## src/rtl/game_state_ctrl_pkg.sv

```systemverilog
// Shared definitions for the game-state controller and the sprite drawers.
package game_state_ctrl_pkg;

  typedef enum logic [1:0] {
    GS_IDLE = 2'b00,
    GS_RUN  = 2'b01,
    GS_OVER = 2'b10
  } gamestate_e;

  localparam int unsigned DEF_DEBOUNCE_FRAMES = 3;
  localparam int unsigned DEF_LOCK_FRAMES     = 30;
  localparam int unsigned DEF_BLINK_FRAMES    = 8;
  localparam int unsigned DEF_SCORE_DIV       = 6;

endpackage

```

## src/rtl/game_state_ctrl_btn_debounce.sv

```systemverilog
// Button synchronizer, frame-rate debouncer and press-event (rising edge) detector.
module btn_debounce
  import game_state_ctrl_pkg::*;
#(
  parameter int unsigned DEBOUNCE_FRAMES = DEF_DEBOUNCE_FRAMES
) (
  input  logic clk,
  input  logic rst,
  input  logic frame_tick,
  input  logic btn_raw,
  output logic press
);

  localparam int unsigned CNT_W = $clog2(DEBOUNCE_FRAMES + 1);

  logic             sync1_q, sync2_q;
  logic             level_q, level_d;
  logic [CNT_W-1:0] cnt_q, cnt_d, cnt_inc;
  logic             press_q, press_d;

  always_comb begin
    level_d = level_q;
    cnt_d   = cnt_q;
    cnt_inc = cnt_q + CNT_W'(1);
    if (frame_tick) begin
      if (sync2_q != level_q) begin
        if (cnt_inc == CNT_W'(DEBOUNCE_FRAMES)) begin
          level_d = sync2_q;
          cnt_d   = '0;
        end else begin
          cnt_d = cnt_inc;
        end
      end else begin
        cnt_d = '0;
      end
    end
    press_d = level_d & ~level_q;
  end

  always_ff @(posedge clk or posedge rst) begin
    if (rst) begin
      sync1_q <= 1'b0;
      sync2_q <= 1'b0;
      level_q <= 1'b0;
      cnt_q   <= '0;
      press_q <= 1'b0;
    end else begin
      sync1_q <= btn_raw;
      sync2_q <= sync1_q;
      level_q <= level_d;
      cnt_q   <= cnt_d;
      press_q <= press_d;
    end
  end

  assign press = press_q;

endmodule

```

## src/rtl/game_state_ctrl.sv

```systemverilog
// Game FSM (idle/run/over), score divider, restart lockout and restart-sprite blink.
module game_state_ctrl
  import game_state_ctrl_pkg::*;
#(
  parameter int unsigned DEBOUNCE_FRAMES = DEF_DEBOUNCE_FRAMES,
  parameter int unsigned LOCK_FRAMES     = DEF_LOCK_FRAMES,
  parameter int unsigned BLINK_FRAMES    = DEF_BLINK_FRAMES,
  parameter int unsigned SCORE_DIV       = DEF_SCORE_DIV
) (
  input  logic        clk,
  input  logic        rst,
  input  logic        frame_tick,
  input  logic        btn_raw,
  input  logic        collision,
  output logic [1:0]  gamestate,
  output logic        restart_visible,
  output logic        restart_pulse,
  output logic        jump_pulse,
  output logic [15:0] score
);

  localparam int unsigned DIV_W   = $clog2(SCORE_DIV + 1);
  localparam int unsigned LOCK_W  = $clog2(LOCK_FRAMES + 1);
  localparam int unsigned BLINK_W = $clog2(BLINK_FRAMES + 1);

  gamestate_e         state_q, state_d;
  logic [15:0]        score_q, score_d;
  logic [DIV_W-1:0]   div_q, div_d, div_inc;
  logic [LOCK_W-1:0]  lock_q, lock_d, lock_dec;
  logic [BLINK_W-1:0] blink_q, blink_d, blink_inc;
  logic               vis_q, vis_d;
  logic               restart_q, restart_d;
  logic               jump_q, jump_d;
  logic               press;

  btn_debounce #(
    .DEBOUNCE_FRAMES(DEBOUNCE_FRAMES)
  ) u_btn_debounce (
    .clk       (clk),
    .rst       (rst),
    .frame_tick(frame_tick),
    .btn_raw   (btn_raw),
    .press     (press)
  );

  always_comb begin
    state_d   = state_q;
    score_d   = score_q;
    div_d     = div_q;
    lock_d    = lock_q;
    blink_d   = blink_q;
    vis_d     = vis_q;
    restart_d = 1'b0;
    jump_d    = 1'b0;
    div_inc   = div_q + DIV_W'(1);
    lock_dec  = lock_q - LOCK_W'(1);
    blink_inc = blink_q + BLINK_W'(1);
    case (state_q)
      GS_IDLE: begin
        if (press) begin
          state_d   = GS_RUN;
          restart_d = 1'b1;
          score_d   = '0;
          div_d     = '0;
        end
      end
      GS_RUN: begin
        jump_d = press;
        if (frame_tick) begin
          if (collision) begin
            state_d = GS_OVER;
            lock_d  = LOCK_W'(LOCK_FRAMES);
            blink_d = '0;
            vis_d   = 1'b1;
          end else if (div_inc == DIV_W'(SCORE_DIV)) begin
            div_d   = '0;
            score_d = score_q + 16'd1;
          end else begin
            div_d = div_inc;
          end
        end
      end
      GS_OVER: begin
        // Presses during lockout are dropped; once unlocked the sprite stays lit.
        if (lock_q == '0) begin
          if (press) begin
            state_d   = GS_RUN;
            restart_d = 1'b1;
            score_d   = '0;
            div_d     = '0;
            vis_d     = 1'b0;
          end
        end else if (frame_tick) begin
          lock_d = lock_dec;
          if (lock_dec == '0) begin
            vis_d = 1'b1;
          end else if (blink_inc == BLINK_W'(BLINK_FRAMES)) begin
            blink_d = '0;
            vis_d   = ~vis_q;
          end else begin
            blink_d = blink_inc;
          end
        end
      end
      default: state_d = GS_IDLE;
    endcase
  end

  always_ff @(posedge clk or posedge rst) begin
    if (rst) begin
      state_q   <= GS_IDLE;
      score_q   <= '0;
      div_q     <= '0;
      lock_q    <= '0;
      blink_q   <= '0;
      vis_q     <= 1'b0;
      restart_q <= 1'b0;
      jump_q    <= 1'b0;
    end else begin
      state_q   <= state_d;
      score_q   <= score_d;
      div_q     <= div_d;
      lock_q    <= lock_d;
      blink_q   <= blink_d;
      vis_q     <= vis_d;
      restart_q <= restart_d;
      jump_q    <= jump_d;
    end
  end

  assign gamestate       = state_q;
  assign score           = score_q;
  assign restart_visible = vis_q;
  assign restart_pulse   = restart_q;
  assign jump_pulse      = jump_q;

endmodule

```

## config.mk

```make
export PLATFORM = ihp-sg13g2
export DESIGN_NAME = game_state_ctrl
export DESIGN_NICKNAME = d
export VERILOG_FILES = /design/src/rtl/game_state_ctrl_pkg.sv /design/src/rtl/game_state_ctrl_btn_debounce.sv /design/src/rtl/game_state_ctrl.sv
export SDC_FILE = /design/constraint.sdc
export NUM_CORES = 1
export LEC_CHECK = 0
export BUFFER_PORTS_ARGS = -buffer_cell sg13g2_buf_2
export CAP_MARGIN = 20
export CORE_MARGIN = 18
export CORE_UTILIZATION = 44
export CTS_BUF_LIST = sg13g2_buf_8
export DETAILED_ROUTE_END_ITERATION = 8
export GPL_TIMING_DRIVEN = 0
export PLACE_DENSITY_LB_ADDON = 0.15
export SLEW_MARGIN = 20
export SYNTH_ARGS = -nofsm -noshare
export SYNTH_HDL_FRONTEND = slang
export SYNTH_HIERARCHICAL = 1
export SYNTH_SLANG_ARGS = --single-unit
```

## constraint.sdc

```tcl
create_clock -name clk -period 1.26 [get_ports clk]
set_input_delay 0.189 -clock clk [delete_from_list [all_inputs] [get_ports clk]]
set_output_delay 0.189 -clock clk [all_outputs]
set_load 0.05 [all_outputs]
```

==> reports/qor.csv, run 1 <==
metric,value,unit
slowest_delay,0.18,ns
cp.arrival,1.36,ns
cp_num_buf_inv,4,
post-route-util,0.577,
die-area,16100,µm²
syn_inst,215,
setup_viol,7,
rows,23,
metal2_length,3560,µm
die_h,127,µm
cts_tree,built,
crit_type,reg -> reg,
metal4WireLength,150,µm
cts-root-buf,buf_8,
drive_gt1_frac,0.247,
whs_endpoint,u_btn_debounce/sync1_q$_DFF_PP0_,
hold_class,in -> reg,
viasPerCell,5.85,
yosys_register_bits,39,
routedWlPerCell,22.8,µm
io_pins,26,
ys_dominant_reg_cell,dfrbpq_1,
slew_headroom,0.869,
grt_remaining_overflow,0,
placed_area,3940,µm²
ant_nets,0,
routed_wl,6570,µm
drv_fanout,0,
ir_worst_vdd,0.00888,V
clk_pin_slew,0.03,ns
ys_seq_area_frac,0.526,
fp.coreArea,7850,µm²
wl_metal3,2860,µm
total_leakage_power,237,nW
min_path_cells,1,
regToRegSetupSlack,-0.06,ns
rsz0062_at_grt,true,
required,1.29,ns
holdCritStartpoint,btn_raw,
cp-end-kind,register,
htreeDepth,3,
syn_area,3630,µm²
worstSetupStartpointType,register,
crit_chain,"buf_8, nand2b_1, nand3b_1, buf_4, a221oi_1, buf_4, buf_8, nand3_1, a221oi_1",
track_usage,0.0599,
placedCellCount,251,
drv_slew,0,
tap_cells,0,
run_status,finished with violations,
post-route-drc-count,0,
clock.fmax,755,MHz
cpLargestDelayFamily,buffers and inverters,
place_hpwl,4730,µm
powerDensity,1010,nW/µm²
grt_pass1_vias,1701,
path_max_fanout,3,
cts_sinks,39,
final_cell_area,4520,µm²
syn_area_per_cell,16.9,µm²
io_buffer_count,25,
critPathSlowestCell,dfrbpq_2,
drt_iter0_markers,95,
grt_pass1_wl,10600,µm
fillers,421,
gp_congestion,0.468,
start_util,0.463,
layout.nets,289,
timing.final.hold_violations,0,
period_share,1.05,
vias,1685,
min_period,1.32,ns
synth_nets,220,
worstMarginPinSlew,0.328,ns
clock_latency,0.17,ns
finClkSkew,0.00231,ns
crit_start,gamestate[0]$_DFFE_PP0P_,
layout_setup_ws,-0.0645,ns
timing.rr.start,gamestate[0]$_DFFE_PP0P_,
grt_max_degree,9,
insertedDiodeCount,0,
postCtsHoldBufs,0,
cts_buffers,9,
multiInputGateArea,1540,µm²
drt_first_pass_iters,4,
antenna_found_initial,0,
drv_cap,0,
layout.cells.non_filler,288,
ff2ff_path_depth,9,
violations,negative setup slack,
r2r_end,score[9]$_DFFE_PP0P_,
die_w,127,µm
max-clock-path-buffers,2,
ff_latch_area,1920,µm²
area.growth.synth_to_final,24.5,%
ys_types,34,
yosys_warnings,4,
==> timing repair <==
item / CTS / global route
setup buffers: 17 / 6
pin swaps: 23 / 9
setup endpoints to repair: 20 / 21
resized for setup: 23 / 7
==> worst max path at each step <==
stage | end | slack [ns] | cells after the start
floorplan | score[11]$_DFFE_PP0P_ | 0.01 | 5
global placement | score[9]$_DFFE_PP0P_ | -0.11 | 7
detailed placement | score[9]$_DFFE_PP0P_ | -0.32 | 8
CTS | score[9]$_DFFE_PP0P_ | -0.07 | 8
global route | score[9]$_DFFE_PP0P_ | -0.14 | 8
finish | score[9]$_DFFE_PP0P_ | -0.06 | 9
==> layout by cell type, fill, tap and decap left out, types with 7 or more instances in the layout <==
| cell | synthesis | final |
|---|---|---|
| a21o_1 | 9 | 8 |
| a21oi_1 | 15 | 13 |
| buf_1 | 1 | 22 |
| buf_2 | 2 | 30 |
| buf_8 | 0 | 17 |
| dfrbpq_1 | 39 | 33 |
| inv_1 | 22 | 28 |
| nand2_1 | 8 | 8 |
| nand2b_1 | 10 | 9 |
| nand3_1 | 13 | 13 |
| nor2_1 | 14 | 14 |
| nor3_1 | 7 | 7 |
| o21ai_1 | 17 | 17 |
==> power breakdown <==
group / switching, W / internal [W]
registers: 0.000241 / 0.00222
clock network: 0.000332 / 0.000538
logic: 0.000750 / 0.000463
total: 0.00132 / 0.00323
==> cell type report <==
| class | instances | share of cell area |
|---|---|---|
| inverter | 24 | 0.0305 |
| clock buffer | 9 | 0.0469 |
| sequential | 39 | 0.425 |
| multi-input combinational | 146 | 0.341 |
| buffer | 5 | 0.0168 |
| clock inverter | 6 | 0.00722 |
| timing repair buffer | 59 | 0.133 |
==> registers in the layout (all words and copies together) (netlist names) <==
signal                  count
restart_visible             1
gamestate                   2
lock_q                      5
div_q                       3
restart_pulse               1
score                      16
jump_pulse                  1
blink_q                     4
u_btn_debounce/cnt_q        2
u_btn_debounce/level_q      1
u_btn_debounce/sync2_q      1
u_btn_debounce/sync1_q      1
u_btn_debounce/press        1
==> metal layers <==
metal,part of all wire,GRT usage
Metal4,0.023,0
Metal3,0.44,0.0938
Metal5,0,0
Metal2,0.54,0.153
==> stage by stage <==
step	TNS (ns)	hold slack, ns	setup slack, ns	total power [W]
2_1_floorplan	0	0.184	0.0105	0.00326
6_report	-0.226	0.104	-0.0645	0.00455
5_1_grt	-1.26	0.0841	-0.142	0.00477
4_1_cts	-0.168	0.0927	-0.0672	0.00456
3_5_place_dp	-3.36	0.194	-0.315	0.00360
3_3_place_gp	-1.34	0.186	-0.107	0.00357
==> cells in the mapped netlist (2+ instances only) <==
master	n	share of area
and4_1	2	0.0080
mux2_1	4	0.020
a22oi_1	3	0.0090
nand3_1	13	0.032
and2_1	6	0.015
a21o_1	9	0.031
or2_1	3	0.0075
nor3_1	7	0.017
inv_1	22	0.033
and4_2	2	0.0090
nand4_1	4	0.012
a221oi_1	6	0.024
o21ai_1	17	0.042
xnor2_1	6	0.024
dfrbpq_1	39	0.53
inv_2	2	0.0040
xor2_1	2	0.0080
nand2_1	8	0.016
nor2_1	14	0.028
buf_2	2	0.0050
nand2b_1	10	0.025
buf_4	3	0.012
a21oi_1	15	0.037
nand3b_1	4	0.014
nor2b_1	3	0.0075
==> cells by family (layout without fill, tap and decap cells) <==
family / count (synthesis) / count (layout) / share of synthesized area
simple gates: 84 / 84 / 0.222
compound gates: 50 / 50 / 0.144
flops: 39 / 39 / 0.526
buf+inv: 30 / 103 / 0.0559
xor+xnor: 8 / 8 / 0.0320
mux: 4 / 4 / 0.0200
==> worst register-to-register path, stage by stage (launching register included) <==
cell      delay, ns
dfrbpq_2       0.18
buf_8          0.07
nand2b_1       0.10
nand3b_1       0.13
buf_4          0.10
a221oi_1       0.16
buf_4          0.14
buf_8          0.07
nand3_1        0.09
a221oi_1       0.13
(Power assumes the default switching activity.)
==> run 2, diff against run 1 <==
- CORE_UTILIZATION: 44 -> 53
==> run 2 against run 1 <==
Net effect:
- the flow still finishes with violations (negative setup slack)
- routed wire length decreased by 3.3%
- combinational power hardly changed
- design area down 1.6%
- worst setup slack better by 0.0069 ns
- fmax grew 0.52%
- final cell count is 0.35% lower
- power is 0.31% lower
- worst hold slack better by 0.0040 ns
- core utilization grew 11 points
==> reports/qor.csv, run 2 (synthesis gave the netlist of run 1 again) <==
metric,value,unit,change
final_common_cell,dfrbpq_1,,
cp.arrival,1.35,ns,about the same
grt_pass1_wl,10400,µm,-2.2%
holdCritStartpoint,btn_raw,,
die_w,119,µm,-6.4%
layout_setup_ws,-0.0577,ns,+0.00689 ns
layout.nets,288,,-0.35%
tap_cells,0,,unchanged
min_period,1.32,ns,-0.00689 ns
grt_remaining_overflow,0,,unchanged
place_hpwl,4520,µm,-4.4%
powerDensity,1020,nW/µm²,+1.4%
grt_pass1_vias,1786,,+5.0%
routedWlPerCell,22.1,µm,-3.0%
path_max_fanout,7,,+4
ant_nets,0,,unchanged
cp-end-kind,register,,
clock_latency,0.17,ns,about the same
drv_cap,0,,unchanged
clk_pin_slew,0.03,ns,about the same
clock.fmax,759,MHz,+0.52%
antenna_found_initial,0,,unchanged
io_buffer_count,25,,unchanged
slowest_delay,0.18,ns,about the same
final_cell_mix,"dfrbpq_1, buf_2, inv_1",,
timing.rr.start,lock_q[1]$_DFFE_PP0P_,,
track_usage,0.0659,,+0.00596
routed_wl,6350,µm,-3.3%
hold_class,in -> reg,,
worstMarginPinSlew,0.310,ns,-0.0177 ns
ir_worst_vdd,0.0104,V,+17%
cts-root-buf,buf_8,,
crit_type,reg -> reg,,
post-route-drc-count,0,,unchanged
worst-path-stages,8,,-1
io_pins,26,,unchanged
slew_headroom,0.876,,+0.00706
viasPerCell,6.02,,+3.0%
largest_register_ffs,16,,unchanged
max-clock-path-buffers,2,,unchanged
rows,21,,-8.7%
finClkSkew,0.00277,ns,+0.000461 ns
start_util,0.558,,+0.0945
required,1.29,ns,about the same
setup_viol,12,,+5
cts_buffers,9,,unchanged
run_status,finished with violations,,
htreeDepth,3,,unchanged
drv_fanout,0,,unchanged
fp.coreArea,6520,µm²,-17%
worstSetupStartpointType,register,,
power,0.00453,W,-0.31%
critPathSlowestCell,dfrbpq_2,,
cpLargestDelayFamily,simple AND/OR/NAND/NOR gates,,
area.growth.synth_to_final,22.5,%,
die-area,14100,µm²,-12%
post-route-util,0.683,,+0.106
crit_start,lock_q[1]$_DFFE_PP0P_,,
period_share,1.05,,-0.00547
fillers,327,,-22%
violations,negative setup slack,,
die_h,119,µm,-6.4%
timing.final.hold_violations,0,,unchanged
grt_max_degree,9,,unchanged
drive_gt1_frac,0.233,,-0.0131
drt_first_pass_iters,4,,unchanged
rsz0062_at_grt,true,,
vias,1729,,+2.6%
cp_num_buf_inv,3,,-1
ff2ff_path_depth,8,,-1
crit_chain,"nor4_2, nand3b_1, buf_4, a221oi_1, buf_4, buf_8, nand3_1, a221oi_1",,
cts_sinks,39,,unchanged
gp_congestion,0.473,,+0.98%
total_leakage_power,156,nW,-34%
dp_slack,-0.285,ns,+0.0301 ns
drv_slew,0,,unchanged
cts_tree,built,,
insertedDiodeCount,0,,unchanged
drt_iter0_markers,94,,-1.1%
min_path_cells,1,,unchanged
==> run 2: timing repair <==
item                                    in CTS  in global routing
hold buffers                                 0                  0
endpoints found under the setup margin      18                 21
setup buffers                               18                  5
gates resized for setup                     19                  7
pin swaps                                   14                 12
==> run 2: worst paths after layout <==
kind                                                  endpoint  slack [ns]
max                                       score[9]$_DFFE_PP0P_       -0.06
min                           u_btn_debounce/sync1_q$_DFF_PP0_        0.11
max reg2reg                               score[9]$_DFFE_PP0P_       -0.06
min reg2reg                   u_btn_debounce/sync2_q$_DFF_PP0_        0.19
max in group asynchronous             gamestate[1]$_DFFE_PP0P_        0.47
min in group asynchronous  u_btn_debounce/cnt_q[0]$_DFFE_PP0P_        0.36
==> run 2: final cells by class <==
type	count	area (µm²)	share of cell area
buffer	5	67.1	0.0151
clock buffer	9	212	0.0477
clock inverter	6	32.7	0.00734
inverter	24	134	0.0302
multi-input combinational	146	1530	0.345
sequential	39	1920	0.432
timing repair buffer	58	546	0.123
==> run 2: worst register-to-register path, delay by kind of cell, from the launching register on <==
| family | cells | stage delay [ns] |
|---|---|---|
| compound gates | 2 | 0.29 |
| simple gates | 3 | 0.39 |
| buf+inv | 3 | 0.32 |
| flops | 1 | 0.18 |
==> run 2: metrics by stage <==
step           TNS [ns]  std cells  instance area, µm²  hold slack, ns
3_5_place_dp      -3.08        251                3940           0.189
4_1_cts          -0.158        283                4390          0.0993
3_3_place_gp      -1.12        240                3860           0.186
5_1_grt           -1.56        287                4450          0.0906
2_1_floorplan         0        215                3640           0.184
6_report         -0.329        287                4450           0.108
==> run 2: where the power goes <==
group	switching [W]	total, W	internal, W
Clock	0.000332	0.000870	0.000538
Combinational	0.000752	0.00120	0.000447
Sequential	0.000241	0.00247	0.00222
==> run 2: routing by layer <==
layer,vias up,track usage,wire length [µm]
Metal3,45,0.105,2810
Metal5,-,0,0
Metal1,920,-,-
Metal4,0,0,241
Metal2,764,0.165,3310
==> run 3, diff against run 2 <==
- REMOVE_ABC_BUFFERS: unset -> 1
==> run 3 against run 2 <==
Net effect:
- the flow still finishes with violations (negative setup slack)
- first-iteration DRC count grew 48%
- clock skew down 0.0011 ns
- register-to-register slack is essentially flat
- final cell count decreased by 4.2%
- worst hold slack worse by 0.0011 ns
- non-clock buffer count fell by 7
- clock power shrank 4.0%
- worst setup slack better by 0.015 ns
- critical path depth is the same
- sequential cell count is the same
- design area shrank 2.7%
==> reports/qor.csv, run 3 (synthesis gave the netlist of run 1 again) <==
metric,value,unit,change
fillers,330,,+0.92%
clock_latency,0.17,ns,about the same
drv_fanout,0,,unchanged
drt_iter0_markers,139,,+48%
ant_nets,0,,unchanged
track_usage,0.0672,,+0.00131
layout_setup_ws,-0.0428,ns,+0.0148 ns
rows,21,,unchanged
grt_pass1_vias,1744,,-2.4%
cts-root-buf,buf_8,,
power,0.00447,W,-1.4%
place_hpwl,4440,µm,-1.8%
routed_wl,6520,µm,+2.5%
worstMarginPinSlew,0.322,ns,+0.0117 ns
crit_type,reg -> reg,,
busiest_layer,Metal2,,
area.growth.synth_to_final,19.2,%,
cts_sinks,39,,unchanged
finClkSkew,0.00169,ns,-0.00108 ns
start_util,0.558,,unchanged
drive_gt1_frac,0.225,,-0.00799
ff_latch_area,1920,µm²,-0.19%
total_leakage_power,161,nW,+3.5%
cts_tree,built,,
final_common_cell,dfrbpq_1,,
crit_start,gamestate[0]$_DFFE_PP0P_,,
insertedDiodeCount,0,,unchanged
period_share,1.03,,-0.0118
clock.fmax,768,MHz,+1.1%
gp_congestion,0.470,,-0.55%
cts_buffers,9,,unchanged
max-clock-path-buffers,2,,unchanged
fp.coreArea,6520,µm²,unchanged
setup_viol,9,,-3
grt_remaining_overflow,0,,unchanged
powerDensity,1030,nW/µm²,+1.3%
grt_max_degree,9,,unchanged
viasPerCell,6.24,,+3.6%
timing.final.hold_violations,0,,unchanged
regToRegSetupSlack,-0.04,ns,about the same
wl_metal3,2780,µm,-0.89%
layout.nets,281,,-2.4%
io_buffer_count,25,,unchanged
vias,1716,,-0.75%
grt.metal4_usage,0.000677,,+0.000677
run_status,finished with violations,,
required,1.29,ns,about the same
largest_register_ffs,16,,unchanged
post-route-drc-count,0,,unchanged
placedCellCount,246,,-2.0%
drv_slew,0,,unchanged
violations,negative setup slack,,
tap_cells,0,,unchanged
rsz0062_at_grt,true,,
worstSetupStartpointType,register,,
timing.rr.start,gamestate[0]$_DFFE_PP0P_,,
io_pins,26,,unchanged
final_cell_mix,"dfrbpq_1, buf_2, inv_1",,
post-route-util,0.664,,-0.0184
die-area,14100,µm²,unchanged
drt_first_pass_iters,4,,unchanged
metal4WireLength,154,µm,-36%
layout.cells.non_filler,275,,-4.2%
ir_worst_vdd,0.0113,V,+8.4%
die_h,119,µm,unchanged
htreeDepth,3,,unchanged
metal2_length,3580,µm,+8.2%
holdCritStartpoint,btn_raw,,
hold_class,in -> reg,,
min_period,1.30,ns,-0.0148 ns
path_max_fanout,8,,+1
grt_use_metal3,0.102,,-0.00332
cp.arrival,1.33,ns,-0.02 ns
cp-end-kind,register,,
routedWlPerCell,23.7,µm,+7.0%
clk_pin_slew,0.03,ns,about the same
die_w,119,µm,unchanged
use_metal2,0.175,,+0.00981
antenna_found_initial,0,,unchanged
drv_cap,0,,unchanged
multiInputGateArea,1540,µm²,+0.12%
slew_headroom,0.872,,-0.00465
grt_pass1_wl,10500,µm,+0.98%
-- run 3: cell count changes in the layout (fill, tap and decap cells not counted) --
cell	before	now
nor2b_2	2	1
inv_1	28	23
buf_8	13	11
buf_1	24	20
dfrbpq_1	33	35
dfrbpq_2	6	4
nand2b_1	10	9
nand2b_2	0	1
nor2b_1	2	3
buf_4	5	4
-- run 3: timing repair --
action	in CTS	in global routing
setup buffers	13	8
resized for setup	14	4
hold buffers	0	0
pin swaps	15	12
endpoints found under the setup margin	20	22
-- run 3: path summary, 6_finish.rpt --
path / endpoint / cells past startpoint
min in group asynchronous: u_btn_debounce/sync2_q$_DFF_PP0_ / 2
worst max register to register: score[9]$_DFFE_PP0P_ / 8
worst max-delay path: score[9]$_DFFE_PP0P_ / 8
max in group asynchronous: div_q[0]$_DFFE_PP0P_ / 5
worst min register to register: u_btn_debounce/sync2_q$_DFF_PP0_ / 0
worst min-delay path: u_btn_debounce/sync1_q$_DFF_PP0_ / 1
-- run 3: per-stage QoR --
stage | hold slack, ns | TNS (ns) | area [µm²] | setup WS (ns)
3_5_place_dp | 0.187 | -4.58 | 3880 | -0.423
6_report | 0.107 | -0.177 | 4330 | -0.0428
4_1_cts | 0.0970 | -0.0321 | 4250 | -0.0174
3_3_place_gp | 0.186 | -5.52 | 3790 | -0.548
5_1_grt | 0.0862 | -1.02 | 4330 | -0.107
2_1_floorplan | 0.184 | -2.21 | 3560 | -0.309
-- run 3: per-layer routing --
| layer | vias to the layer above | share of wire |
|---|---|---|
| Metal5 | - | 0 |
| Metal4 | 0 | 0.024 |
| Metal1 | 901 | - |
| Metal3 | 30 | 0.43 |
| Metal2 | 785 | 0.55 |
-- run 3: area by class of cell --
cell class,count,share of cell area
flip-flops and latches,39,0.443
multi-input cells,146,0.355
repair buffers,56,0.121
clock buffers,9,0.0490
inverters,24,0.0310
clock inverters,1,0.00126
-- run 3: report_power, final --
part           switching, W  internal, W  total [W]
Sequential         0.000245      0.00222    0.00246
Clock              0.000309     0.000525   0.000835
Combinational      0.000740     0.000431    0.00117
Total               0.00129      0.00318    0.00447
-- run 3: critical path: stages (launching register included) --
cell and delay, ns:
dfrbpq_2 0.19, buf_8 0.08, nand2b_2 0.11, nand3b_1 0.12, buf_4 0.10, a221oi_1 0.19
buf_2 0.14, nand3_1 0.09, a221oi_1 0.15
